**src/rtl/mem_ctl_pkg.sv**
```systemverilog
// Shared encodings for the data-memory access arbiter: decoder size controls,
// arbiter FSM states and requester source select.
package mem_ctl_pkg;

  localparam logic [1:0] CTL_BYTE = 2'd0;
  localparam logic [1:0] CTL_HALF = 2'd1;
  localparam logic [1:0] CTL_WORD = 2'd2;
  localparam logic [1:0] CTL_IDLE = 2'd3;

  localparam logic SRC_PIPE = 1'b0;
  localparam logic SRC_DBG  = 1'b1;

  typedef enum logic [1:0] {
    ST_IDLE   = 2'd0,
    ST_ACCESS = 2'd1,
    ST_DONE   = 2'd2
  } arb_state_t;

endpackage

```
**src/rtl/mem_bound_check.sv**
```systemverilog
// Combinational legality check for one data-memory access: size must be
// encodable, the byte address inside the memory, and naturally aligned.
module mem_bound_check
  import mem_ctl_pkg::*;
#(
  parameter int ADDR_W    = 32,
  parameter int MEM_WORDS = 1024
) (
  input  logic [1:0]        size,
  input  logic [ADDR_W-1:0] addr,
  output logic              valid
);

  localparam logic [ADDR_W:0] BOUND = (ADDR_W + 1)'(4 * MEM_WORDS);

  logic in_range;
  logic aligned;

  // One extra bit keeps the bound representable when it equals 2**ADDR_W.
  assign in_range = ({1'b0, addr} < BOUND);

  always_comb begin
    aligned = 1'b0;
    case (size)
      CTL_BYTE: aligned = 1'b1;
      CTL_HALF: aligned = ~addr[0];
      CTL_WORD: aligned = (addr[1:0] == 2'b00);
      default:  aligned = 1'b0;
    endcase
  end

  assign valid = in_range & aligned;

endmodule

```
**src/rtl/mem_access_arbiter.sv**
```systemverilog
// Shares the data-memory decoder port between the pipeline and the debug port,
// holding each access WAIT_CYCLES cycles; MEM_ARB_BOUND_CHECK_EN blocks illegal accesses.
module mem_access_arbiter
  import mem_ctl_pkg::*;
#(
  parameter int ADDR_W      = 32,
  parameter int MEM_WORDS   = 1024,
  parameter int WAIT_CYCLES = 2
) (
  input  logic              clk,
  input  logic              rstn,
  input  logic              pipe_req,
  input  logic              pipe_we,
  input  logic [1:0]        pipe_size,
  input  logic [ADDR_W-1:0] pipe_addr,
  input  logic              dbg_req,
  input  logic              dbg_we,
  input  logic [1:0]        dbg_size,
  input  logic [ADDR_W-1:0] dbg_addr,
  output logic [1:0]        mem_readctl,
  output logic [1:0]        mem_writectl,
  output logic [ADDR_W-1:0] mem_addr,
  output logic              mem_src,
  output logic              wrcheck,
  output logic              pipe_stall,
  output logic              pipe_done,
  output logic              dbg_done,
  output logic              oob_err
);

  localparam int CNT_W = $clog2(WAIT_CYCLES + 1);
  localparam logic [CNT_W-1:0] CNT_LOAD = CNT_W'(WAIT_CYCLES - 1);

  arb_state_t        state_q, state_nxt;
  logic [CNT_W-1:0]  cnt_q, cnt_nxt;
  logic              we_q, we_nxt;
  logic [1:0]        size_q, size_nxt;
  logic              last_q, last_nxt;
  logic [ADDR_W-1:0] addr_nxt;
  logic              src_nxt;
  logic [1:0]        readctl_nxt, writectl_nxt;
  logic              wrcheck_nxt, pdone_nxt, ddone_nxt, oob_nxt;

  logic              grant_src;
  logic              req_we;
  logic [1:0]        req_size;
  logic [ADDR_W-1:0] req_addr;
  logic              req_valid;

  // Pipeline wins unless only debug asks or the pipeline had the last grant.
  assign grant_src = (pipe_req && (!dbg_req || last_q == SRC_DBG)) ? SRC_PIPE : SRC_DBG;
  assign req_we    = (grant_src == SRC_PIPE) ? pipe_we   : dbg_we;
  assign req_size  = (grant_src == SRC_PIPE) ? pipe_size : dbg_size;
  assign req_addr  = (grant_src == SRC_PIPE) ? pipe_addr : dbg_addr;

`ifdef MEM_ARB_BOUND_CHECK_EN
  mem_bound_check #(
    .ADDR_W   (ADDR_W),
    .MEM_WORDS(MEM_WORDS)
  ) u_bound_check (
    .size (req_size),
    .addr (req_addr),
    .valid(req_valid)
  );
`else
  assign req_valid = 1'b1;
`endif

  assign pipe_stall = pipe_req & ~pipe_done;

  always_comb begin
    state_nxt    = state_q;
    cnt_nxt      = cnt_q;
    we_nxt       = we_q;
    size_nxt     = size_q;
    last_nxt     = last_q;
    addr_nxt     = mem_addr;
    src_nxt      = mem_src;
    readctl_nxt  = CTL_IDLE;
    writectl_nxt = CTL_IDLE;
    wrcheck_nxt  = 1'b0;
    pdone_nxt    = 1'b0;
    ddone_nxt    = 1'b0;
    oob_nxt      = 1'b0;

    case (state_q)
      ST_IDLE: begin
        if (pipe_req || dbg_req) begin
          we_nxt   = req_we;
          size_nxt = req_size;
          addr_nxt = req_addr;
          src_nxt  = grant_src;
          last_nxt = grant_src;
          if (req_valid) begin
            state_nxt = ST_ACCESS;
            cnt_nxt   = CNT_LOAD;
            if (req_we) begin
              writectl_nxt = req_size;
              wrcheck_nxt  = 1'b1;
            end else begin
              readctl_nxt  = req_size;
            end
          end else begin
            state_nxt = ST_DONE;
            pdone_nxt = (grant_src == SRC_PIPE);
            ddone_nxt = (grant_src == SRC_DBG);
            oob_nxt   = 1'b1;
          end
        end
      end

      ST_ACCESS: begin
        if (cnt_q == '0) begin
          state_nxt = ST_DONE;
          pdone_nxt = (mem_src == SRC_PIPE);
          ddone_nxt = (mem_src == SRC_DBG);
        end else begin
          cnt_nxt = cnt_q - 1'b1;
          if (we_q) begin
            writectl_nxt = size_q;
            wrcheck_nxt  = 1'b1;
          end else begin
            readctl_nxt  = size_q;
          end
        end
      end

      ST_DONE: state_nxt = ST_IDLE;

      default: state_nxt = ST_IDLE;
    endcase
  end

  // Outputs are registered from next-state values so controls line up with ACCESS.
  always_ff @(posedge clk or negedge rstn) begin
    if (!rstn) begin
      state_q      <= ST_IDLE;
      cnt_q        <= '0;
      we_q         <= 1'b0;
      size_q       <= CTL_IDLE;
      last_q       <= SRC_DBG;
      mem_addr     <= '0;
      mem_src      <= SRC_PIPE;
      mem_readctl  <= CTL_IDLE;
      mem_writectl <= CTL_IDLE;
      wrcheck      <= 1'b0;
      pipe_done    <= 1'b0;
      dbg_done     <= 1'b0;
      oob_err      <= 1'b0;
    end else begin
      state_q      <= state_nxt;
      cnt_q        <= cnt_nxt;
      we_q         <= we_nxt;
      size_q       <= size_nxt;
      last_q       <= last_nxt;
      mem_addr     <= addr_nxt;
      mem_src      <= src_nxt;
      mem_readctl  <= readctl_nxt;
      mem_writectl <= writectl_nxt;
      wrcheck      <= wrcheck_nxt;
      pipe_done    <= pdone_nxt;
      dbg_done     <= ddone_nxt;
      oob_err      <= oob_nxt;
    end
  end

endmodule

```
**config.mk**
```make
export PLATFORM = asap7
export DESIGN_NAME = mem_access_arbiter
export DESIGN_NICKNAME = d
export VERILOG_FILES = /design/src/rtl/mem_ctl_pkg.sv /design/src/rtl/mem_bound_check.sv /design/src/rtl/mem_access_arbiter.sv
export SDC_FILE = /design/constraint.sdc
export NUM_CORES = 1
export LEC_CHECK = 0
export CAP_MARGIN = 20
export CORE_ASPECT_RATIO = 1.5
export CORE_MARGIN = 1
export CORE_UTILIZATION = 35
export CORNER = TC
export DETAILED_ROUTE_END_ITERATION = 7
export DONT_BUFFER_PORTS = 1
export MAX_ROUTING_LAYER = M5
export PLACE_DENSITY = 0.6
export SYNTH_ARGS = -nofsm -noshare
export SYNTH_HDL_FRONTEND = slang
export SYNTH_SLANG_ARGS = --single-unit
```
**constraint.sdc**
```tcl
# times in ps, capacitances in fF
create_clock -name clk -period 560 [get_ports clk]
set_clock_uncertainty 15 [all_clocks]
set_input_delay 56 -clock clk [delete_from_list [all_inputs] [get_ports clk]]
set_output_delay 56 -clock clk [all_outputs]
set_load 0.5 [all_outputs]
```
Word level (Yosys, flattened, before mapping)
Index checks and enable logic that the tools add are counted.

word-level totals
  flip-flop bits (word level) = 48
  input port bits = 74
  output and inout bits = 42
  word-level logic and storage cells = 58

cells by class
  $add $sub $neg = 1
  equal/unequal tests = 4
  muxes and demuxes = 28
  bitwise gates (word level) = 3
  reductions and logical operators = 10

operator list
  operator             number
  $mux 32              1
  $mux 2               12
  $pmux 2 s2           4
  $mux 1               10
  $ne 2x2->1 const B   3
  $logic_not 2->1      2
  $reduce_and 2->1     2
  $reduce_and 3->1     1
  $eq 2x1->1 const B   1
  $logic_or 1x1->1     2
  $not 1->1            2
  $pmux 1 s2           1
  $reduce_bool 2->1    1
  $sub 2x1->2 const B  1
  $and 1x1->1          1
  $logic_and 1x1->1    1
  $logic_not 1->1      1

Longest topological paths before layout
Gate-level depths: netlist of the first run.

  word-level depth = 7
  gate-level depth with buffers = 6
  depth with buffers taken out = 4

Worst setup path after synthesis of the first run
Ideal clock, no wire load.

  kind = reg-to-reg
  start = register last_q
  end = register mem_addr[11]
  library setup time = 18.8 ps
  data arrival time = 200.2 ps
  data required time = 526.2 ps
  slack = 325.9 ps
  cell stages (with the launch flop) = 7
  path buffers = 2
  period minus slack after synthesis = 234.1 ps
  cell sequence = DFFASRHQNx1 -> NAND2x2 -> BUFx6f -> BUFx3 -> AND3x1 -> AO21x1 -> OA21x2

on the way
  cells in the longest elaborated chain, start to end = 3

RTL lines
  element                 RTL line                   source
  start, declared         mem_access_arbiter.sv:38   logic last_q, last_nxt;
  start signal, assigned  mem_access_arbiter.sv:155  last_q <= last_nxt;
  $logic_or 1x1->1        mem_access_arbiter.sv:51   assign grant_src = (pipe_req && (!dbg_req || last_q == SRC_DBG)) ? SRC_PIPE : SRC_DBG;
  $logic_and 1x1->1       mem_access_arbiter.sv:51
  $mux 32                 mem_access_arbiter.sv:54   assign req_addr = (grant_src == SRC_PIPE) ? pipe_addr : dbg_addr;
  end signal, assigned    mem_access_arbiter.sv:156  mem_addr <= addr_nxt;
  end, declared           mem_access_arbiter.sv:22   output logic [ADDR_W-1:0] mem_addr,

Every way passes these cells.
A chain may end at the register's enable or synchronous reset.

Worst setup path after layout of the first run
  start = register state_q[0]
  end = register mem_addr[10]

on the way
  cells in the longest elaborated chain, start to end = 2

RTL lines
  element                            RTL line                   source
  start, declared                    mem_access_arbiter.sv:34   arb_state_t state_q, state_nxt;
  start signal, assigned             mem_access_arbiter.sv:151  state_q <= state_nxt;
  $logic_not 2->1                    mem_access_arbiter.sv:86   case (state_q)
  $reduce_and 2->1 (no source line)  --

Every way passes these cells.

==> results of run 1 <==
## metal layers
metal	part of all wire (%)	global-route usage, %
M2	33	12.12
M4	11	3.204
M6	0	-
M5	8.5	3.571
M7	0	-
M3	47	11.88
## power breakdown
| group | switching [uW] | internal [uW] |
|---|---|---|
| combinational | 108 | 109 |
| sequential | 36.7 | 177 |
| clock | 31.8 | 37.1 |
| total | 176 | 322 |
## through the flow
stage	cell area [um2]	instances	util, %	hold WS [ps]
after floorplan	41.01	342	-	14.33
after global placement	42.03	417	38.58	21.32
after detailed placement	42.03	417	38.58	21.44
after CTS	43.27	427	39.72	1.065
after global routing	43.27	427	39.72	0.5096
final	43.27	427	39.72	3.292
## cell families (layout without fill, tap and decap cells)
family                 after synthesis  in the layout  synth area share, %
other                                2             49               0.2246
AOI/OAI and AO/OA                   82             82                20.92
DFF                                 48             48                46.71
buffers and inverters               72             63                10.85
and+or+nand+nor                     91             91                21.29
## cell usage after synthesis, drive strengths merged
cell type | instances | area share [%]
AO21 | 37 | 8.3
TIELO | 1 | 0.11
BUF | 22 | 5.2
AND4 | 2 | 0.52
AOI21 | 2 | 0.60
INV | 50 | 5.6
TIEHI | 1 | 0.11
OA33 | 1 | 0.37
AND3 | 37 | 8.3
AND5 | 2 | 0.60
NOR2 | 1 | 0.22
OAI21 | 1 | 0.30
AOI211 | 3 | 1.3
OR2 | 1 | 0.22
OA21 | 37 | 9.7
DFFASRHQN | 48 | 47
OR3 | 4 | 0.94
AND2 | 6 | 1.6
AO32 | 1 | 0.30
NAND2 | 38 | 8.8
## final timing paths
check / slack [ps] / startpoint / to / cells after the start
max: 227 / state_q[0]$_DFFE_PN0P_ / mem_addr[10]$_DFFE_PN0P_ / 5
min: 3 / dbg_we / mem_writectl[0]$_DFF_PN1_ / 2
max reg2reg: 227 / state_q[0]$_DFFE_PN0P_ / mem_addr[10]$_DFFE_PN0P_ / 5
min reg2reg: 43 / cnt_q[1]$_DFFE_PN0P_ / cnt_q[1]$_DFFE_PN0P_ / 1
max in group asynchronous: 406 / rstn / mem_readctl[1]$_DFF_PN1_ / 1
min in group asynchronous: 15 / rstn / mem_addr[13]$_DFFE_PN0P_ / 1
## state kept, by name, summed over array words and instances (netlist names)
signal,flops
pipe_done,1
mem_readctl,2
we_q,1
state_q,2
size_q,2
mem_writectl,2
mem_src,1
wrcheck,1
last_q,1
dbg_done,1
mem_addr,32
cnt_q,2
## cell type report
cell class | count | area (um2) | area share (%)
flip-flops and latches | 48 | 18.20 | 42.05
multi-input cells | 173 | 16.45 | 38.01
well taps | 94 | 2.741 | 6.334
inverters | 50 | 2.187 | 5.054
tie cells | 49 | 2.143 | 4.953
clock buffers | 8 | 1.094 | 2.527
repair buffers | 5 | 0.4666 | 1.078
## what timing repair did
| item | CTS | global route |
|---|---|---|
| hold endpoints to repair | 49 | 0 |
| resized for setup | 0 | 0 |
| hold buffers | 2 | 0 |
## cells in the final DEF, fill, tap and decap left out
| master | n |
|---|---|
| AND2x2 | 4 |
| AND2x4 | 2 |
| AND3x1 | 37 |
| AND4x1 | 2 |
| AND5x1 | 2 |
| AO21x1 | 37 |
| AO32x1 | 1 |
| AOI211x1 | 3 |
| AOI21x1 | 2 |
| BUFx10 | 2 |
| BUFx2 | 2 |
| BUFx3 | 2 |
| BUFx4 | 5 |
| BUFx6f | 1 |
| BUFx8 | 1 |
| DFFASRHQNx1 | 48 |
| INVx1 | 50 |
| NAND2x1 | 36 |
| NAND2x2 | 2 |
| NOR2x1 | 1 |
| OA21x2 | 37 |
| OA33x2 | 1 |
| OAI21x1 | 1 |
| OR2x2 | 1 |
| OR3x1 | 3 |
| OR3x2 | 1 |
| TIEHIx1 | 48 |
| TIELOx1 | 1 |
==> flow_metrics.py, run 1 <==
metrics = {
    "sta": {
        "finalHoldViolCount": 0,
        "finalSetupViolations": 0,
        "setup_ws_ps": 226.9,
        "fmax_ghz": 3.002,
        "rsz0062_at_grt": "false",
        "finalMaxSlewViolations": 0,
        "slew-limit-headroom_pct": 26.64,
        "fin_crit_sh_pct": 59.48,
        "worst_pin_slew_ps": 234.8,
        "period_minus_slack_ps": 333.1,
        "tns_ps": 0,
    },
    "clocking": {
        "postCtsSetupBuffers": 0,
        "cts_buffer_depth": 2,
        "clkTransAtPathRegs_ps": 27,
        "insertion_delay_ps": 58,
        "cts_tree": "done",
        "htreeDepth": 2,
        "cts-buffers-inserted": 5,
        "clock_sinks": 48,
        "cts-root-buf": "BUFx4",
    },
    "route": {
        "dr_wl_m3_um": 378,
        "via_per_inst": 6.023,
        "wl_per_cell_um": 1.883,
        "drtIter0Drc": 119,
        "wirelength_um": 804,
        "m2_length_um": 267,
        "vias": 2572,
        "ant_nets": 0,
        "wl_m4_um": 89,
        "drt-pass1-iter-count": 2,
        "drc": 0,
    },
    "logic_synthesis": {
        "syn_inst": 295,
        "yosys_warnings": 1,
        "syn_area_per_cell_um2": 0.1321,
        "ys_types": 25,
        "syn_area_um2": 38.96,
        "yosysSeqAreaShare_pct": 46.71,
        "ys_ff_latch": 48,
    },
    "floorplanning": {
        "fp.dieW_um": 10.61,
        "start_util_pct": 35.76,
        "die_y_um": 14.92,
        "io_pins": 116,
        "core-area_um2": 109.0,
        "design.die.area_um2": 158.4,
        "row_count": 47,
    },
    "worst_setup_path": {
        "critPathBufInv": 1,
        "worstPathArrival_ps": 360,
        "cpPeakStageDelay_ps": 72,
        "crit_path_end_kind": "register",
        "crit_slowest_cell": "DFFASRHQNx1",
        "cp.required_ps": 586,
        "critical_path.top_delay_family": "compound AO/OA/AOI/OAI gates",
        "worstPathMaxFanout": 53,
        "cp-start-kind": "register",
        "path_class": "reg2reg",
        "crit_chain": "AND2x4 -> OAI21x1 -> BUFx6f -> NAND2x1 -> OA21x2",
    },
    "cells_and_area": {
        "diodes": 0,
        "nets": 406,
        "drive_above_1_share_pct": 18.32,
        "n_fill_cell": 569,
        "area_growth_pct": 11.08,
    },
    "global_routing": {
        "grt_pass1_vias": 2481,
        "grt_overflow_total": 0,
        "grt_pass1_wl_mm": 1.248,
        "grt_max_degree": 54,
        "grtUsageTotal_pct": 8.108,
    },
    "placement": {
        "dp_hpwl_um": 592.6,
        "portBuffers": 0,
        "dp_slack_ps": 235.2,
        "gp_congestion": 0.5927,
    },
    "power": {
        "vdd_drop_max_mv": 2.858,
        "leakagePower_uw": 0.02536,
        "p_per_area_nw_per_um2": 11520,
        "finalPower_uw": 498.5,
    },
    "flow_run": {
        "maxCapViolations": 0,
    },
    "hold_path": {
        "hp-class": "in2reg",
    },
    "run_status": {
        "status": "completed",
    },
}
Note: power is estimated with default switching activity, not from simulation.
==> inputs of run 2 (changes only) <==
- PLACE_DENSITY: 0.6 -> 0.62
- clock period: 560 -> 271 ps (I/O delays scaled with it)
==> run 2 against run 1 <==
  * Critical path depth increased by 1
  * Final cell count increased by 24%
  * Clock power increased by 71%
  * Sequential share of layout area decreased by 6.1 points
  * Via count increased by 22%
  * Total power increased by 110%
  * First-iteration DRC count decreased by 29%
==> flow_metrics.py, run 2 (synthesis gave the netlist of run 1 again) <==
metrics = {
    "run_status": {
        "status": "completed",
    },
    "sta": {
        "fin_crit_sh_pct": 96.62,
        "fmax_ghz": 3.819,
        "finalMaxSlewViolations": 0,
        "finalSetupViolations": 0,
        "tns_ps": 0,
        "rsz0062_at_grt": "false",
        "worst_pin_slew_ps": 235.1,
        "finalHoldViolCount": 0,
        "slew-limit-headroom_pct": 26.54,
        "period_minus_slack_ps": 261.8,
    },
    "floorplanning": {
        "design.die.area_um2": 158.4,
        "core-area_um2": 109.0,
        "start_util_pct": 35.76,
        "die_y_um": 14.92,
        "fp.dieW_um": 10.61,
        "row_count": 47,
        "io_pins": 116,
    },
    "clocking": {
        "cts_tree": "done",
        "cts-root-buf": "BUFx4",
        "htreeDepth": 2,
        "insertion_delay_ps": 57,
        "post_cts_resized": 0,
        "clock_sinks": 48,
        "cts_buffer_depth": 2,
        "cts-buffers-inserted": 5,
        "clkTransAtPathRegs_ps": 26,
    },
    "placement": {
        "portBuffers": 0,
        "dp_cells": 421,
        "dp_hpwl_um": 626.4,
        "gp_congestion": 0.5904,
    },
    "cells_and_area": {
        "layout.cells.most_common": "BUFx2",
        "largest_register": "mem_addr",
        "largest_register_ffs": 32,
        "final_cell_mix": "BUFx2, INVx1, DFFASRHQNx1, TIEHIx1",
        "area_growth_pct": 29.83,
        "diodes": 0,
        "stdcell_count": 528,
        "drive_above_1_share_pct": 37.10,
        "nets": 507,
    },
    "power": {
        "vdd_drop_max_mv": 4.488,
        "internal_power_uw": 682.6,
        "p_seq_share_pct": 41.3,
        "clock_power_share_pct": 11.0,
        "leakagePower_uw": 0.03253,
        "p_sw_share_pct": 36.04,
        "net-switching-power_uw": 384.7,
        "combinationalPowerShare_pct": 47.7,
        "p_per_area_nw_per_um2": 21100,
    },
    "worst_setup_path": {
        "path_class": "reg2reg",
        "cp.required_ps": 298,
        "reg2reg_slack_ps": 9,
        "worstPathMaxFanout": 28,
        "worstPathArrival_ps": 288,
        "cp-start-kind": "register",
        "crit_path_end_kind": "register",
    },
    "global_routing": {
        "grt_overflow_total": 0,
        "grt_pass1_vias": 3099,
        "grt_pass1_wl_mm": 1.483,
        "grt_max_degree": 49,
        "grtUsageTotal_pct": 9.571,
    },
    "route": {
        "drtIter0Drc": 84,
        "ant_nets": 0,
        "drc": 0,
        "drt-pass1-iter-count": 2,
        "wirelength_um": 949,
        "wl_per_cell_um": 1.797,
        "via_per_inst": 5.958,
        "vias": 3146,
    },
    "flow_run": {
        "maxCapViolations": 0,
    },
    "hold_path": {
        "hp-class": "in2reg",
    },
}
==> run 2: cell type report <==
type                            instances  area [um2]
Multi-Input combinational cell        174       16.53
Tap cell                               94       2.741
Timing Repair Buffer                  105       7.946
Inverter                               50       2.187
Fill cell                             575       58.38
Clock buffer                            8      0.8311
Tie cell                               49       2.143
Sequential cell                        48       18.20
==> run 2: layer usage <==
layer,track usage [%],wire (um),vias to the layer above
M6,-,0,0
M7,-,0,-
M1,-,-,1179
M2,13.74,302,1680
M3,15.66,482,207
M4,2.171,81,80
M5,4.213,82,0
==> run 2: what timing repair did <==
item / CTS / global route
setup endpoints to repair: 0 / 6
setup buffers: 0 / 1
hold buffers: 96 / 1
hold endpoints to repair: 92 / 1
==> run 2: worst paths after layout <==
| path | startpoint | to | cells after the start |
|---|---|---|---|
| worst max-delay path | last_q$_DFFE_PN1P_ | wrcheck$_DFF_PN0_ | 6 |
| worst min-delay path | pipe_size[1] | mem_readctl[1]$_DFF_PN1_ | 3 |
| worst max register to register | last_q$_DFFE_PN1P_ | wrcheck$_DFF_PN0_ | 6 |
| worst min register to register | mem_src$_DFFE_PN0P_ | mem_src$_DFFE_PN0P_ | 1 |
| max in group asynchronous | rstn | size_q[1]$_DFFE_PN1P_ | 2 |
| min in group asynchronous | rstn | mem_addr[19]$_DFFE_PN0P_ | 2 |
==> run 2: metrics by stage <==
step / utilization, % / instance area [um2] / total power [uW] / setup WS, ps / hold slack (ps)
CTS: 46.19 / 50.33 / 1071 / 6.975 / 1.210
detailed placement: 39.01 / 42.50 / 906.0 / 16.15 / -7.783
finish: 46.42 / 50.58 / 1067 / 9.159 / 4.329
global route: 46.42 / 50.58 / 1112 / 1.713 / 1.324
floorplan: - / 41.01 / 877.6 / 36.91 / -14.57
global placement: 39.01 / 42.50 / 901.4 / 21.64 / -7.962
==> run 2: power by group through the flow <==
stage	Clock [uW]	Combinational, uW	Sequential (uW)
final	118	509	441
after global placement	0	455	446
after global routing	127	536	448
after floorplan	0	439	439
after CTS	122	508	441
after detailed placement	0	459	447
==> run 2: worst max-delay path: stages, from the launching register on <==
cell	delay, ps
DFFASRHQNx1	78
NAND2x2	25
NAND2x1	22
BUFx6f	31
AO21x1	32
BUFx2	21
AO21x1	17
==> inputs of run 3 (changes only) <==
- ABC_CLOCK_PERIOD_IN_PS: default -> 271
- CORE_UTILIZATION: 35 -> 57
- PLACE_DENSITY: 0.62 -> 0.87
- RECOVER_POWER: default -> 25
==> run 3 against run 2 <==
  * The run now ends with setup timing unresolved
  * Combinational power up 6.5%
  * Total power about the same
  * Worst setup slack got worse by 9.4 ps
  * Die area decreased by 33%
  * Register-to-register slack lost 9 ps
  * Largest power group unchanged
  * Highest routed layer unchanged
==> flow_metrics.py, run 3 (synthesis gave the netlist of run 1 again) <==
metrics = {
    "worst_setup_path": {
        "crit_path_end_kind": "register",
        "cpPeakStageDelay_ps": 76,
        "crit_slowest_cell": "DFFASRHQNx1",
        "cpMostUsedCell": "BUFx2",
        "worstPathMaxFanout": 38,
        "timing.rr.start": "last_q$_DFFE_PN1P_",
        "worstPathArrival_ps": 311,
        "crit_start": "last_q$_DFFE_PN1P_",
        "cp.required_ps": 311,
        "cp-start-kind": "register",
        "crit_chain": "NAND2x2 -> NAND2x1 -> BUFx6f -> AO21x1 -> BUFx2 -> OA21x2 -> BUFx2",
        "path_class": "reg2reg",
    },
    "cells_and_area": {
        "multiInputGateArea_um2": 16.45,
        "largest_register": "mem_addr",
        "fin_util_pct": 76.70,
        "nets": 530,
        "final-seq-area_um2": 18.20,
        "drive_above_1_share_pct": 40.22,
        "area_growth_pct": 31.70,
        "n_fill_cell": 279,
        "diodes": 0,
        "final_cell_mix": "BUFx2, INVx1, DFFASRHQNx1, TIEHIx1",
        "layout.cells.most_common": "BUFx2",
        "largest_register_ffs": 32,
    },
    "route": {
        "wl_per_cell_um": 1.873,
        "m2_length_um": 281,
        "vias": 3362,
        "drtIter0Drc": 38,
        "drc": 0,
        "dr_wl_m3_um": 539,
        "via_per_inst": 6.355,
        "drt-pass1-iter-count": 4,
        "wirelength_um": 991,
        "wl_m4_um": 98,
        "ant_nets": 0,
    },
    "power": {
        "vdd_drop_max_mv": 5.332,
        "leakagePower_uw": 0.03363,
        "p_per_area_nw_per_um2": 20800,
    },
    "floorplanning": {
        "fp.dieW_um": 8.750,
        "start_util_pct": 58.24,
        "design.die.area_um2": 106.1,
        "io_pins": 116,
        "row_count": 37,
        "core-area_um2": 66.89,
        "die_y_um": 12.13,
    },
    "sta": {
        "finalMaxSlewViolations": 0,
        "worst_pin_slew_ps": 213.6,
        "tns_ps": -0.4576,
        "slew-limit-headroom_pct": 33.25,
        "period_minus_slack_ps": 271.2,
        "setup_ws_ps": -0.2488,
        "fmax_ghz": 3.687,
        "finalSetupViolations": 2,
        "finalHoldViolCount": 0,
        "fin_crit_sh_pct": 100.1,
    },
    "placement": {
        "dp_hpwl_um": 575.9,
        "portBuffers": 0,
        "gp_congestion": 0.5891,
    },
    "hold_path": {
        "hp-class": "in2reg",
        "hp-start": "pipe_req",
    },
    "clocking": {
        "htreeDepth": 2,
        "clock_sinks": 48,
        "insertion_delay_ps": 57,
        "cts-buffers-inserted": 5,
        "cts_buffer_depth": 2,
        "clkTransAtPathRegs_ps": 40,
        "cts-root-buf": "BUFx2",
        "cts_tree": "done",
    },
    "global_routing": {
        "grt_max_degree": 49,
        "grt.m2_usage_pct": 21.23,
        "grt_overflow_total": 0,
        "use_m3_pct": 24.67,
        "grtUsagem4_pct": 2.976,
        "grt_pass1_wl_mm": 1.505,
        "grt_pass1_vias": 3145,
        "grtUsageTotal_pct": 14.61,
        "grt_most_used_layer": "M3",
    },
    "flow_run": {
        "maxCapViolations": 0,
    },
    "run_status": {
        "status": "complete, but fails checks",
        "violations": "setup timing",
    },
}
## run 3: changes by cell type in the layout (fill, tap and decap cells not counted), sizes merged
cell,delta
BUF,+21
INV,+1
NAND2,-1
## run 3: per-stage QoR
stage	hold WS, ps	total power (uW)	setup slack [ps]	cells	cell area [um2]
finish	2.287	1067	-0.2488	529	51.31
floorplan	-14.57	877.6	36.91	342	41.01
CTS	-11.01	1042	5.028	507	49.57
global route	-1.160	1107	-1.960	529	51.31
global placement	-8.237	893.0	31.43	400	41.77
detailed placement	-9.178	901.8	27.69	400	41.77
## run 3: final cells by class
type	count	share of cell area (%)
Sequential cell	48	35.46
Multi-Input combinational cell	173	32.05
Timing Repair Buffer	129	18.98
Inverter	50	4.263
Tap cell	74	4.206
Tie cell	49	4.177
Clock buffer	5	0.7104
Clock inverter	1	0.1421
## run 3: path summary, 6_finish.rpt
kind / endpoint / slack [ps] / cells past startpoint
max reg2reg: mem_addr[20]$_DFFE_PN0P_ / -0.2 / 7
max in group asynchronous: size_q[0]$_DFFE_PN1P_ / 141 / 2
min in group asynchronous: mem_addr[11]$_DFFE_PN0P_ / 12 / 2
max: mem_addr[20]$_DFFE_PN0P_ / -0.2 / 7
min: wrcheck$_DFF_PN0_ / 2 / 3
min reg2reg: mem_src$_DFFE_PN0P_ / 48 / 1
## run 3: power breakdown
part	switching [uW]	internal (uW)	total [uW]
clock	62.1	20.5	82.6
combinational	256	286	542
sequential	79.5	364	443
total	397	670	1070
## run 3: timing repair
item                       in CTS  in global routing
setup buffers                   0                  1
resized for setup               0                  4
setup endpoints to repair       0                 18
hold buffers                  101                 21
hold endpoints to repair       92                 22
## run 3: critical path: cells and delay by family (launching register included)
kind | cells | cell delay [ps]
and+or+nand+nor | 2 | 38
buffers and inverters | 3 | 65
DFF | 1 | 76
AOI/OAI and AO/OA | 2 | 56
## run 3: metal layers
metal / vias to the layer above / part of all wire, %
M2: 1752 / 28
M7: - / 0
M3: 312 / 54
M4: 76 / 9.9
M1: 1222 / -
M5: 0 / 7.3
M6: 0 / 0
